## config.mk

```make
export PLATFORM = ihp-sg13g2
export DESIGN_NAME = vga_scan_gen
export DESIGN_NICKNAME = d
export VERILOG_FILES = /design/src/rtl/vga_timing_pkg.sv /design/src/rtl/vga_axis_counter.sv /design/src/rtl/vga_scan_gen.sv
export SDC_FILE = /design/constraint.sdc
export NUM_CORES = 1
export LEC_CHECK = 0
export ABC_AREA = 0
export BUFFER_PORTS_ARGS = -buffer_cell sg13g2_buf_1
export CAP_MARGIN = 20
export CORE_MARGIN = 20
export CORE_UTILIZATION = 50
export DETAILED_ROUTE_END_ITERATION = 12
export PLACE_DENSITY = 0.74
export REMOVE_ABC_BUFFERS = 1
export SYNTH_ARGS = -nofsm -noshare
export SYNTH_HDL_FRONTEND = slang
export SYNTH_SLANG_ARGS = --single-unit
```

## constraint.sdc

```tcl
create_clock -name Clk -period 1.35 [get_ports Clk]
set_input_delay 0.135 -clock Clk [delete_from_list [all_inputs] [get_ports Clk]]
set_output_delay 0.135 -clock Clk [all_outputs]
set_load 0.005 [all_outputs]
```

## src/rtl/vga_timing_pkg.sv

```systemverilog
// rtl/vga_timing_pkg.sv - 640x480@60 Hz VGA raster timing constants and coordinate type.
package vga_timing_pkg;

  localparam int H_VISIBLE = 640;
  localparam int H_FRONT   = 16;
  localparam int H_SYNC    = 96;
  localparam int H_BACK    = 48;
  localparam int H_TOTAL   = H_VISIBLE + H_FRONT + H_SYNC + H_BACK;

  localparam int V_VISIBLE = 480;
  localparam int V_FRONT   = 10;
  localparam int V_SYNC    = 2;
  localparam int V_BACK    = 33;
  localparam int V_TOTAL   = V_VISIBLE + V_FRONT + V_SYNC + V_BACK;

  // Inclusive bounds of the sync pulse, in counter units.
  localparam int H_SYNC_START = H_VISIBLE + H_FRONT;
  localparam int H_SYNC_END   = H_SYNC_START + H_SYNC - 1;
  localparam int V_SYNC_START = V_VISIBLE + V_FRONT;
  localparam int V_SYNC_END   = V_SYNC_START + V_SYNC - 1;

  typedef logic [9:0] coord_t;

endpackage

```

## src/rtl/vga_axis_counter.sv

```systemverilog
// rtl/vga_axis_counter.sv - one raster axis: wrapping counter with carry and registered sync/visible decode.
module vga_axis_counter
  import vga_timing_pkg::*;
#(
  parameter int TOTAL      = H_TOTAL,
  parameter int VISIBLE    = H_VISIBLE,
  parameter int SYNC_START = H_SYNC_START,
  parameter int SYNC_END   = H_SYNC_END
) (
  input  logic       Clk,
  input  logic       Reset,
  input  logic       en,
  output logic [9:0] count,
  output logic       carry,
  output logic       sync_n,
  output logic       visible
);

  coord_t count_next;

  assign carry = en && (count == coord_t'(TOTAL - 1));

  always_comb begin
    count_next = count;
    if (carry)
      count_next = '0;
    else if (en)
      count_next = count + coord_t'(1);
  end

  // Strobes decode the next count so they land on the same edge as the coordinate.
  always_ff @(posedge Clk) begin
    if (Reset) begin
      count   <= '0;
      sync_n  <= 1'b1;
      visible <= 1'b1;
    end else begin
      count   <= count_next;
      sync_n  <= !((count_next >= coord_t'(SYNC_START)) && (count_next <= coord_t'(SYNC_END)));
      visible <= (count_next < coord_t'(VISIBLE));
    end
  end

endmodule

```

## src/rtl/vga_scan_gen.sv

```systemverilog
// rtl/vga_scan_gen.sv - VGA raster generator on the 50 MHz clock with a /2 pixel enable.
// Optional VGA_FRAME_TICK_EN adds frame_tick, a one-Clk pulse at the start of vertical blank.
module vga_scan_gen
  import vga_timing_pkg::*;
#(
  parameter int H_VIS = H_VISIBLE,
  parameter int H_FP  = H_FRONT,
  parameter int H_SW  = H_SYNC,
  parameter int H_BP  = H_BACK,
  parameter int V_VIS = V_VISIBLE,
  parameter int V_FP  = V_FRONT,
  parameter int V_SW  = V_SYNC,
  parameter int V_BP  = V_BACK
) (
  input  logic       Clk,
  input  logic       Reset,
  output logic [9:0] DrawX,
  output logic [9:0] DrawY,
  output logic       VGA_HS,
  output logic       VGA_VS,
  output logic       VGA_BLANK_N,
  output logic       VGA_SYNC_N,
  output logic       VGA_Clk,
  output logic       frame_clk
`ifdef VGA_FRAME_TICK_EN
  ,
  output logic       frame_tick
`endif
);

  localparam int HT = H_VIS + H_FP + H_SW + H_BP;
  localparam int VT = V_VIS + V_FP + V_SW + V_BP;

  logic pix_tgl;
  logic pix_en;
  logic h_carry;
  logic v_carry_unused;
  logic h_sync_n, v_sync_n;
  logic h_vis, v_vis;

  always_ff @(posedge Clk) begin
    if (Reset)
      pix_tgl <= 1'b0;
    else
      pix_tgl <= ~pix_tgl;
  end

  assign pix_en = pix_tgl;

  vga_axis_counter #(
    .TOTAL      (HT),
    .VISIBLE    (H_VIS),
    .SYNC_START (H_VIS + H_FP),
    .SYNC_END   (H_VIS + H_FP + H_SW - 1)
  ) u_h (
    .Clk     (Clk),
    .Reset   (Reset),
    .en      (pix_en),
    .count   (DrawX),
    .carry   (h_carry),
    .sync_n  (h_sync_n),
    .visible (h_vis)
  );

  vga_axis_counter #(
    .TOTAL      (VT),
    .VISIBLE    (V_VIS),
    .SYNC_START (V_VIS + V_FP),
    .SYNC_END   (V_VIS + V_FP + V_SW - 1)
  ) u_v (
    .Clk     (Clk),
    .Reset   (Reset),
    .en      (h_carry),
    .count   (DrawY),
    .carry   (v_carry_unused),
    .sync_n  (v_sync_n),
    .visible (v_vis)
  );

  assign VGA_HS      = h_sync_n;
  assign VGA_VS      = v_sync_n;
  assign VGA_BLANK_N = h_vis & v_vis;
  assign VGA_SYNC_N  = 1'b0;
  assign VGA_Clk     = pix_tgl;
  assign frame_clk   = v_sync_n;

`ifdef VGA_FRAME_TICK_EN
  // The line ending on the last visible row moves DrawY into the first blank row.
  always_ff @(posedge Clk) begin
    if (Reset)
      frame_tick <= 1'b0;
    else
      frame_tick <= h_carry && (DrawY == coord_t'(V_VIS - 1));
  end
`endif

endmodule

```

# ---- Word-level counts from Yosys, hierarchy flattened
# Cells that the tools add are included.
dict set report op_classes {
  add_sub_neg 2
  n_lt_le_gt_ge 6
  multipliers 0
  n_shift 0
  eq_ne 2
  div_mod_pow 0
  n_mux 4
  bitwise 2
  n_reduce_logical 6
}
# op n
set op_table {}
lappend op_table {{$mux W10} 4}
lappend op_table {{$add A10 B1 Y10 const B} 2}
lappend op_table {{$eq A10 B10 Y1 const B} 2}
lappend op_table {{$ge A10 B10 Y1 const B} 1}
lappend op_table {{$ge A10 B9 Y1 const B} 1}
lappend op_table {{$le A10 B10 Y1 const B} 1}
lappend op_table {{$le A10 B9 Y1 const B} 1}
lappend op_table {{$lt A10 B10 Y1 const B} 1}
lappend op_table {{$lt A10 B9 Y1 const B} 1}
lappend op_table {{$logic_and A1 B1 Y1} 4}
lappend op_table {{$logic_not A1 Y1} 2}
lappend op_table {{$and A1 B1 Y1} 1}
lappend op_table {{$not A1 Y1} 1}
dict set report totals {
  input_bits 2
  ff_bits 25
  latch_bits 0
  mem_count 0
  output_inout_bits 26
  word_cells 29
  mem_bits_rw 0
  rom_bits 0
}

# ---- Longest topological paths before layout
# Gate-level depths: netlist of run 1.
dict set report logic_depth {
  depth_word 7
  depth_mapped 5
  mapped_depth_nobuf 5
}

# ---- Modules after synthesis
# Synthesis of run 1 repeated with hierarchy kept, for this count alone.
dict set report hier_totals {
  hier_cells 142
  area_unflattened_um2 2398.6
}
# module seq_area_each_um2 instances area_each_um2 cells_each
set by_module_without_submodules {}
lappend by_module_without_submodules {{vga_axis_counter (u_h)} 587.9 1 1204.7 72}
lappend by_module_without_submodules {{vga_axis_counter (u_v)} 587.9 1 1099.5 63}
lappend by_module_without_submodules {vga_scan_gen 49.0 1 94.3 7}

# ---- Worst setup path after synthesis of run 1
# Ideal clock, no wire load.
dict set report synth_path {
  path_type {register -> register}
  start {register u_h.count[1]}
  end {register u_v.sync_n}
  setup_time_ns 0.134
  path_buffers 0
  arrival_ns 1.064
  synth_period_minus_slack_ns 1.198
  stages_incl_launch_ff 6
  required_ns 1.216
  path_slack_ns 0.152
  cell_sequence {dfrbpq_1 -> nand3_1 -> nor4_2 -> nand2_1 -> xnor2_1 -> nand4_1}
}
dict set report synth_between {
  elab_chain_len 7
  elab_cells_between_ends 9
  cone_classes {order compare (2); eq/ne (1); mux (2); reduce/logical (4)}
}
# item line_no
set synth_rtl {}
lappend synth_rtl {{from (decl)} vga_axis_counter.sv:13} ;# output logic [9:0] count,
lappend synth_rtl {{from (signal assigned)} vga_axis_counter.sv:38} ;# count <= count_next;
lappend synth_rtl {{$eq A10 B10 Y1 (*)} vga_axis_counter.sv:21} ;# assign carry = en && (count == coord_t'(TOTAL - 1));
lappend synth_rtl {{$logic_and A1 B1 Y1 (*)} vga_axis_counter.sv:21}
lappend synth_rtl {{$mux W10 / $logic_and A1 B1 Y1 (equally long branches)} {vga_axis_counter.sv:27, vga_axis_counter.sv:21}}
lappend synth_rtl {{$mux W10 (*)} vga_axis_counter.sv:25} ;# if (carry)
lappend synth_rtl {{$ge A10 B9 Y1 / $le A10 B9 Y1 (equally long branches)} vga_axis_counter.sv:39} ;# sync_n <= !((count_next >= coord_t'(SYNC_START)) && (count_next <= coord_t'(SYNC_END)));
lappend synth_rtl {{$logic_and A1 B1 Y1 (*)} vga_axis_counter.sv:39}
lappend synth_rtl {{$logic_not A1 Y1 (*)} vga_axis_counter.sv:39}
lappend synth_rtl {{to (signal assigned)} vga_axis_counter.sv:39}
lappend synth_rtl {{to (decl)} vga_axis_counter.sv:15} ;# output logic sync_n,
# Every way passes the cells marked *; elsewhere a longest branch is shown, timed or not.
# A chain may end at the register's enable or synchronous reset.

# ---- Worst setup path after layout of run 1
dict set report layout_path {
  start {register u_h.count[1]}
  end {register u_v.visible}
}
dict set report layout_between {
  elab_chain_len 5
  elab_cells_between_ends 6
  cone_classes {order compare (1); eq/ne (1); mux (2); reduce/logical (2)}
}
# item line_no
set layout_rtl {}
lappend layout_rtl {{$eq A10 B10 Y1 (*)} vga_axis_counter.sv:21}
lappend layout_rtl {{$logic_and A1 B1 Y1 (*)} vga_axis_counter.sv:21}
lappend layout_rtl {{$mux W10 / $logic_and A1 B1 Y1 (equally long branches)} {vga_axis_counter.sv:27, vga_axis_counter.sv:21}}
lappend layout_rtl {{$mux W10 (*)} vga_axis_counter.sv:25}
lappend layout_rtl {{$lt A10 B9 Y1 (*)} vga_axis_counter.sv:40} ;# visible <= (count_next < coord_t'(VISIBLE));
lappend layout_rtl {{to (signal assigned)} vga_axis_counter.sv:40}
lappend layout_rtl {{to (decl)} vga_axis_counter.sv:16} ;# output logic visible
# Marks and branches as above.

==> results of run 1 <==
-- logic make-up (layout without fill, tap and decap cells) --
group / after synthesis / in the layout / share of synthesized area, %
AND/OR/NAND/NOR: 75 / 75 / 30.0
flip-flops: 25 / 25 / 53.4
XOR/XNOR: 19 / 19 / 12.0
buffers and inverters: 10 / 57 / 2.69
AO/OA/AOI/OAI: 3 / 3 / 1.26
other: 2 / 26 / 0.632
-- per-layer routing --
layer	track usage (%)	vias up	wire [um]	share of wire (%)
Metal1	-	588	-	-
Metal2	13.4	468	2350	57
Metal3	8.06	10	1720	42
Metal4	0	0	44	1.1
Metal5	0	-	0	0
-- worst max-delay path, stage by stage, from the launching register on --
cell	delay, ps
dfrbpq_1	260
nand3_1	160
or4_2	320
nor4_2	200
nor3_1	70
nor3_1	90
-- through the flow --
stage | setup slack [ps] | power [mW] | TNS, ps
floorplan | 152 | 1.02 | 0
global placement | 89.1 | 1.04 | 0
detailed placement | -0.401 | 1.04 | -0.401
CTS | 3.03 | 1.26 | 0
global route | 25.8 | 1.29 | 0
finish | 131 | 1.25 | 0
-- cell usage after synthesis --
cell,number
dfrbpq_1,25
nor2_1,22
xnor2_1,13
nand3_1,10
nor3_1,8
inv_1,6
nand2_1,6
nand4_1,6
nor4_1,6
xor2_1,6
and2_1,4
buf_1,4
nor2b_1,4
a21oi_1,1
a22oi_1,1
and3_1,1
and4_1,1
nand2b_1,1
nand3b_1,1
nor4_2,1
o21ai_1,1
or2_1,1
or2_2,1
or3_1,1
or4_2,1
tiehi,1
tielo,1
-- flip-flops by register name, indices dropped and copies added, names as in the netlist --
name         flops
u_h.visible      1
u_v.sync_n       1
VGA_Clk          1
u_h.count       10
u_v.count       10
u_h.sync_n       1
u_v.visible      1
-- timing repair --
action                                  4_1_cts  5_1_grt
endpoints found under the setup margin        1        8
pin swaps                                     1        2
hold buffers                                  0        0
setup buffers                                 0        4
resized for setup                             0        3
-- cell usage in the layout (no fill, tap or decap) --
master	count
a21oi_1	1
a22oi_1	1
and2_1	4
and3_1	1
and4_1	1
buf_1	42
buf_2	6
dfrbpq_1	25
inv_1	9
nand2_1	6
nand2b_1	1
nand3_1	10
nand3b_1	1
nand4_1	6
nor2_1	22
nor2b_1	4
nor3_1	7
nor3_2	1
nor4_1	4
nor4_2	3
o21ai_1	1
or2_1	1
or2_2	1
or3_1	1
or4_2	1
tiehi	25
tielo	1
xnor2_1	13
xor2_1	6
-- worst min path at each step --
stage | start | to | slack, ps | cells after the start
global placement | u_h.count[3]$_SDFF_PP0_ | u_h.count[3]$_SDFF_PP0_ | 340 | 2
finish | Reset | u_h.count[9]$_SDFF_PP0_ | 170 | 2
floorplan | Reset | VGA_Clk$_SDFF_PP0_ | 190 | 1
CTS | Reset | u_h.count[9]$_SDFF_PP0_ | 170 | 2
detailed placement | u_h.count[3]$_SDFF_PP0_ | u_h.count[3]$_SDFF_PP0_ | 340 | 2
global route | Reset | u_h.count[9]$_SDFF_PP0_ | 170 | 2
-- area by class of cell --
| type | count | area (um2) | area share (%) |
|---|---|---|---|
| sequential | 25 | 1220 | 43.0 |
| multi-input combinational | 97 | 1020 | 36.0 |
| timing repair buffer | 43 | 314 | 11.0 |
| tie | 26 | 189 | 6.63 |
| clock buffer | 5 | 45.4 | 1.59 |
| inverter | 6 | 32.7 | 1.15 |
| clock inverter | 3 | 16.3 | 0.574 |
-- power groups by stage --
stage          clock network (mW)  registers, mW  logic, mW
2_1_floorplan                   0           1.01     0.0153
3_3_place_gp                    0           1.00     0.0327
3_5_place_dp                    0           1.01     0.0337
4_1_cts                     0.237          0.985     0.0340
5_1_grt                     0.267          0.982     0.0413
6_report                    0.233          0.985     0.0347
==> impl_metrics.tcl, run 1 <==
set metrics [dict create \
    post_route_cells_drive_above_1_share_pct 5.85 \
    final_net_count 206 \
    num_antenna_cells 0 \
    chipHeight_um 108 \
    syn-instance-count 134 \
    crit-reg2reg-launch "u_h.count[1]$_SDFF_PP0_" \
    detailed_route_iter0_violations 44 \
    grt_first_pass_wirelength_um 6570 \
    fanout_violations 0 \
    sw_ratio_pct 14.3 \
    tightest_slew_ps 201 \
    placement_row_count 17 \
    run_status "complete, no violations" \
    hold_slack_ps 172 \
    design_area_um2 2840 \
    synth_area_leaders "dfrbpq_1 53%, xnor2_1 8.2%, nor2_1 7.0%" \
    critPathLaunchType "flip-flop" \
    report.final.hold_viol_count 0 \
    placed_cells 193 \
    port-buffer-count 26 \
    internal_power_mw 1.07 \
    clock-root-buffer "buf_2" \
    wl_final_um 4120 \
    cts_tree "built" \
    finalNonFillerCells 205 \
    viasPerCell 5.20 \
    maximum_number_of_pins_on_one_net_before_global_route_repair 9 \
    clock_sink_count 25 \
    timing.final.crit_share_pct 90.3 \
    clock_skew_ps 7.14 \
    via_count 1066 \
    power.static_leakage_nw 101 \
    initial_drt_pass_iterations 4 \
    core_area_um2 4320 \
    sequentialPowerShare_pct 78.6 \
    reg2regPathDepth 5 \
    crit_end "u_v.visible$_SDFF_PP1_" \
    seq_area_frac_synth_pct 53.4 \
    netlist_area_um2 2300 \
    post_synth.cell_area_avg_um2 17.1 \
    utilization_pct 65.9 \
    numCtsBuffers 5 \
    worstPathArrival_ps 1290 \
    worst_ep_required_time_ps 1420 \
    hold_path_class "primary input to flip-flop" \
    cts_max_path_buffers 2 \
    timing.critical_path.fanout_max 5 \
    critical_path_source "u_h.count[1]$_SDFF_PP0_" \
    remaining_drc_errors 0 \
    total_switching_power_mw 0.180 \
    worst_skew_pair.late_latency_ps 200 \
    route.antenna.remaining_nets 0 \
    criticalPathCategory "flip-flop to flip-flop" \
    htreeDepth 2 \
    timing.max_slew.rel_slack_pct 92.0 \
    fp.dieArea_um2 11600 \
    overall_fraction_of_global_route_tracks_in_use_pct 5.20 \
    end_kind "flip-flop" \
    syn_to_final_growth_pct 24.0 \
    power_frac_clock_pct 18.6 \
    grt_pass1_vias 1075 \
    max-vdd-ir-drop_mv 4.26 \
    tap_cells 0 \
    max_freq_mhz 821 \
    synth_top_cell_area_share_pct 53.4 \
    ys_types 27 \
    library_cell_with_the_largest_summed_area_after_synthesis "dfrbpq_1" \
    post-route-min-period_ps 1220 \
    gp_congestion 0.501 \
    power_density_nw_per_um2 441 \
    setup_violations 0 \
    rrSetupSlack_ps 130 \
    avgRoutedWirePerCell_um 20.1 \
    drv_slew 0 \
    synth-warning-count 1 \
    ys_seq_elements 25 \
    floorplan.initialDensity_pct 53.2 \
    comb_power_share_pct 2.8 \
    grt_remaining_overflow 0 \
    floorplan.io_pins 28 \
    die_w_um 108 \
    maxCapViolations 0 \
    grt_setup_unrepaired "no" \
    num-fill-cells 227 \
    place_hpwl_um 3240 \
    clkTransAtPathRegs_ps 80 \
    antenna_found_initial 0 \
    post_dp_cell_area_um2 2720 \
    rr_endpoint "u_v.visible$_SDFF_PP1_" \
]
Power figures use the tool's default switching activity.
==> run 2: changes to the inputs <==
--- a/config.mk
+++ b/config.mk
@@ -11,7 +11,7 @@
 export CORE_MARGIN = 20
 export CORE_UTILIZATION = 50
 export DETAILED_ROUTE_END_ITERATION = 12
-export PLACE_DENSITY = 0.74
+export PLACE_DENSITY = 0.77
 export REMOVE_ABC_BUFFERS = 1
 export SYNTH_ARGS = -nofsm -noshare
 export SYNTH_HDL_FRONTEND = slang
==> run 2 against run 1 <==
Clock power barely moved. Sequential share of layout area grew 0.78 points. Cell count shrank 2.0%. First-iteration DRC count grew 64%. Register-to-register slack worse by 30 ps. Utilization shrank 1.2 points. Via count grew 0.19%. Largest cell class unchanged. Largest power group unchanged.
==> impl_metrics.tcl, run 2 (synthesized netlist as in run 1, its figures left out) <==
set metrics [dict create \
    run_status "complete, no violations" \
    report.final.hold_viol_count 0 \
    antenna_found_initial 0 \
    rr_endpoint "u_v.visible$_SDFF_PP1_" \
    maximum_number_of_pins_on_one_net_before_global_route_repair 9 \
    cts_tree "built" \
    place_worst_setup_slack_ps 79.8 \
    timing.critical_path.fanout_max 5 \
    grt_pass1_vias 1057 \
    fin_ws_ps 103 \
    cts_max_path_buffers 2 \
    grt_first_pass_wirelength_um 6400 \
    comb_power_share_pct 2.4 \
    max-vdd-ir-drop_mv 3.77 \
    crit_end "u_v.visible$_SDFF_PP1_" \
    tns_ps 0 \
    final_net_count 202 \
    power.static_leakage_nw 101 \
    wl_final_um 4040 \
    reg2regPathDepth 5 \
    htreeDepth 2 \
    most-common-layout-cells "38 x buf_1, 25 x dfrbpq_1, 25 x tiehi, 22 x nor2_1, 13 x xnor2_1" \
    rrSetupSlack_ps 100 \
    post_route_cells_drive_above_1_share_pct 4.98 \
    port-buffer-count 26 \
    clkTransAtPathRegs_ps 80 \
    grt_remaining_overflow 0 \
    place_hpwl_um 3250 \
    remaining_drc_errors 0 \
    sw_ratio_pct 14.3 \
    numCtsBuffers 5 \
    via_count 1068 \
    overall_fraction_of_global_route_tracks_in_use_pct 5.06 \
    detailed_route_iter0_violations 72 \
    die_w_um 108 \
    layout.cells.most_common "buf_1" \
    gp_congestion 0.493 \
    worst_skew_pair.late_latency_ps 200 \
    fin_total_pwr_mw 1.25 \
    clock_skew_ps 12.3 \
    viasPerCell 5.31 \
    end_kind "flip-flop" \
    worstPathArrival_ps 1310 \
    sequentialPowerShare_pct 78.9 \
    crit-reg2reg-launch "u_h.count[6]$_SDFF_PP0_" \
    clock-root-buffer "buf_2" \
    metal4_length_um 144 \
    drt-metal2-wl_um 2290 \
    critPathLaunchType "flip-flop" \
    setup_violations 0 \
    avgRoutedWirePerCell_um 20.1 \
    critical_path_source "u_h.count[6]$_SDFF_PP0_" \
    criticalPathCategory "flip-flop to flip-flop" \
    fp.dieArea_um2 11600 \
    maxCapViolations 0 \
    fanout_violations 0 \
    worst_ep_required_time_ps 1410 \
    power_frac_clock_pct 18.8 \
    hold_start "Reset" \
    max_freq_mhz 802 \
    power_density_nw_per_um2 448 \
    top_signal_layer_used "Metal4" \
    tightest_slew_ps 249 \
    clock_sink_count 25 \
    tap_cells 0 \
    hold_path_class "primary input to flip-flop" \
    num_antenna_cells 0 \
    core_area_um2 4320 \
    syn_to_final_growth_pct 21.7 \
    drv_slew 0 \
    largest_registers "u_h.count (10), u_v.count (10)" \
    internal_power_mw 1.07 \
    initial_drt_pass_iterations 4 \
    route.metal3.wl_um 1610 \
    floorplan.initialDensity_pct 53.2 \
    placement_row_count 17 \
    floorplan.io_pins 28 \
    timing.max_slew.rel_slack_pct 90.1 \
    cts_hold_fix_bufs 0 \
    total_switching_power_mw 0.179 \
    chipHeight_um 108 \
    timing.final.crit_share_pct 92.3 \
    route.antenna.remaining_nets 0 \
    grt_setup_unrepaired "no" \
    post-route-min-period_ps 1250 \
]
run 2: changes by cell type in the layout (fill, tap and decap cells not counted):
| cell | previous run | this run |
|---|---|---|
| buf_1 | 42 | 38 |
| nor4_1 | 4 | 6 |
| nor4_2 | 3 | 1 |
run 2: power groups by stage:
stage	logic (mW)	clock network [mW]	registers, mW
3_5_place_dp	0.0284	0	1.01
5_1_grt	0.0345	0.270	0.984
2_1_floorplan	0.0153	0	1.01
3_3_place_gp	0.0285	0	1.01
4_1_cts	0.0287	0.245	0.986
6_report	0.0296	0.235	0.987
run 2: metal layers:
| layer | GRT usage (%) | vias up |
|---|---|---|
| Metal2 | 13.6 | 463 |
| Metal4 | 0 | 0 |
| Metal5 | 0 | - |
| Metal1 | - | 577 |
| Metal3 | 7.42 | 28 |
run 2: how the worst min path moves through the flow:
stage / end / slack, ps / cells past startpoint
3_3_place_gp: VGA_Clk$_SDFF_PP0_ / 290 / 1
4_1_cts: u_v.count[4]$_SDFF_PP0_ / 170 / 2
3_5_place_dp: VGA_Clk$_SDFF_PP0_ / 300 / 1
6_report: u_v.count[4]$_SDFF_PP0_ / 170 / 2
2_1_floorplan: VGA_Clk$_SDFF_PP0_ / 190 / 1
5_1_grt: u_v.count[4]$_SDFF_PP0_ / 180 / 2
run 2: final cells by class:
type / instances / area (um2)
multi-input combinational: 97 / 1000
sequential: 25 / 1220
clock buffer: 5 / 45.4
timing repair buffer: 39 / 285
inverter: 6 / 32.7
fill: 235 / 1520
tie: 26 / 189
clock inverter: 3 / 16.3
run 2: what timing repair did:
item / 4_1_cts / 5_1_grt
resized for setup: 0 / 1
setup buffers: 0 / 1
endpoints found under the setup margin: 0 / 8
run 2: per-stage QoR:
stage | utilization [%] | std cells | area (um2) | hold slack, ps
final | 64.7 | 201 | 2790 | 174
after global placement | 62.9 | 192 | 2720 | 290
after floorplan | - | 154 | 2440 | 188
after global routing | 64.7 | 201 | 2790 | 182
after CTS | 64.3 | 200 | 2780 | 171
after detailed placement | 62.9 | 192 | 2720 | 297
run 2: worst max-delay path, stage by stage (launching register included):
cell      delay (ps)
dfrbpq_1         230
or2_1            160
or4_2            270
nor4_1           250
nor3_1            90
nor3_1           100
==> run 3: changes to the inputs <==
--- a/config.mk
+++ b/config.mk
@@ -9,9 +9,9 @@
 export BUFFER_PORTS_ARGS = -buffer_cell sg13g2_buf_1
 export CAP_MARGIN = 20
 export CORE_MARGIN = 20
-export CORE_UTILIZATION = 50
+export CORE_UTILIZATION = 37
 export DETAILED_ROUTE_END_ITERATION = 12
-export PLACE_DENSITY = 0.77
+export PLACE_DENSITY = 0.6
 export REMOVE_ABC_BUFFERS = 1
 export SYNTH_ARGS = -nofsm -noshare
 export SYNTH_HDL_FRONTEND = slang
==> constraint.sdc (replaced) <==
create_clock -name Clk -period 1.35 [get_ports Clk]
set_input_delay 0 -clock Clk [delete_from_list [all_inputs] [get_ports Clk]]
set_output_delay 0 -clock Clk [all_outputs]
set_load 0.005 [all_outputs]
==> run 3 against run 2 <==
Combinational power barely moved. Critical path type unchanged. Final area up 0.97%. Largest power group unchanged. Critical endpoint is now u_v.count[9]$_SDFF_PP0_. Highest routed layer unchanged. Die area is 21% higher. First-iteration DRC count down 33%.
==> impl_metrics.tcl, run 3 (synthesized netlist as in run 1, its figures left out) <==
set metrics [dict create \
    cts_tree "built" \
    place_hpwl_um 3210 \
    most-common-layout-cells "38 x buf_1, 25 x dfrbpq_1, 25 x tiehi, 22 x nor2_1, 13 x xnor2_1" \
    clock_skew_ps 3.61 \
    worst_path_largest_cell_delay_ps 300 \
    grt_remaining_overflow 0 \
    clock_sink_count 25 \
    grt_pass1_vias 1082 \
    maxCapViolations 0 \
    avgRoutedWirePerCell_um 20.0 \
    wl_final_um 4020 \
    largest_registers "u_h.count (10), u_v.count (10)" \
    design_area_um2 2820 \
    drv_slew 0 \
    tightest_slew_ps 222 \
    cts_hold_fix_bufs 0 \
    power_density_nw_per_um2 471 \
    grt_first_pass_wirelength_um 6690 \
    critPathLaunchType "flip-flop" \
    core_area_um2 5910 \
    grt_setup_unrepaired "yes" \
    max-vdd-ir-drop_mv 3.18 \
    syn_to_final_growth_pct 22.9 \
    worstPathArrival_ps 1330 \
    power.static_leakage_nw 195 \
    htreeDepth 2 \
    post_dp_cell_area_um2 2720 \
    layout.cells.most_common "buf_1" \
    clkTransAtPathRegs_ps 50 \
    remaining_drc_errors 0 \
    antenna_found_initial 0 \
    timing.critical_path.fanout_max 5 \
    end_kind "flip-flop" \
    tap_cells 0 \
    numCtsBuffers 5 \
    worst_ep_required_time_ps 1430 \
    timing.max_slew.rel_slack_pct 91.2 \
    detailed_route_iter0_violations 48 \
    floorplan.initialDensity_pct 38.8 \
    post_route_cells_drive_above_1_share_pct 4.98 \
    run_status "complete, no violations" \
    timing.final.crit_share_pct 92.3 \
    placement_row_count 20 \
    port-buffer-count 26 \
    fanout_violations 0 \
    die_w_um 119 \
    floorplan.io_pins 28 \
    fin_ws_ps 104 \
    initial_drt_pass_iterations 4 \
    gp_congestion 0.489 \
    report.final.hold_viol_count 0 \
    overall_fraction_of_global_route_tracks_in_use_pct 4.29 \
    place_worst_setup_slack_ps 67.5 \
    worst_skew_pair.late_latency_ps 190 \
    final_net_count 202 \
    crit_chain "nand3_1, or4_2, nor4_1, xnor2_1, nor2_1" \
    maximum_number_of_pins_on_one_net_before_global_route_repair 9 \
    via_count 1037 \
    post-route-min-period_ps 1250 \
    max_freq_mhz 802 \
    hold_path_class "primary input to flip-flop" \
    criticalPathCategory "flip-flop to flip-flop" \
    hold_slack_ps 28.0 \
    setup_violations 0 \
    viasPerCell 5.16 \
    num_antenna_cells 0 \
    fin_total_pwr_mw 1.33 \
    route.antenna.remaining_nets 0 \
    fp.dieArea_um2 14100 \
    chipHeight_um 119 \
    clock-root-buffer "buf_4" \
    crit_slowest_cell "or4_2" \
    cts_max_path_buffers 2 \
]
## run 3: cell type report
| type | count | area [um2] |
|---|---|---|
| tie cells | 26 | 189 |
| fillers | 382 | 3090 |
| clock inverters | 3 | 16.3 |
| inverters | 6 | 32.7 |
| repair buffers | 39 | 285 |
| flip-flops and latches | 25 | 1220 |
| multi-input cells | 97 | 1000 |
| clock buffers | 5 | 72.6 |
## run 3: layer usage
layer,share of wire (%),global-route usage [%],vias to the layer above,wire length (um)
Metal1,-,-,580,-
Metal2,61,12.1,447,2440
Metal3,39,5.89,10,1550
Metal4,0.57,0,0,23
Metal5,0,0,-,0
## run 3: worst max-delay path, delay by kind of cell, from the launching register on
| family | cells | cell delay, ps |
|---|---|---|
| XOR/XNOR | 1 | 140 |
| flip-flops | 1 | 240 |
| AND/OR/NAND/NOR | 4 | 750 |
## run 3: final timing paths
check	startpoint	to	slack, ps	depth (start not counted)
min reg2reg	VGA_Clk$_SDFF_PP0_	VGA_Clk$_SDFF_PP0_	320	1
min	Reset	u_v.count[8]$_SDFF_PP0_	30	2
max reg2reg	u_h.count[1]$_SDFF_PP0_	u_v.count[9]$_SDFF_PP0_	100	5
max	u_h.count[1]$_SDFF_PP0_	u_v.count[9]$_SDFF_PP0_	100	5
## run 3: power by group
part	internal (mW)	switching, mW
Combinational	0.00855	0.0212
Clock	0.144	0.161
Sequential	0.989	0.00553
## run 3: per-stage QoR
| stage | instances | TNS, ps | util (%) |
|---|---|---|---|
| 2_1_floorplan | 154 | 0 | - |
| 3_3_place_gp | 192 | 0 | 45.9 |
| 3_5_place_dp | 192 | 0 | 45.9 |
| 4_1_cts | 200 | 0 | 47.4 |
| 5_1_grt | 201 | -11.7 | 47.7 |
| 6_report | 201 | 0 | 47.7 |
## run 3: timing repair
action                                  CTS  global route
endpoints found under the setup margin    0             9
gates resized for setup                   0             2
setup buffers                             0             1
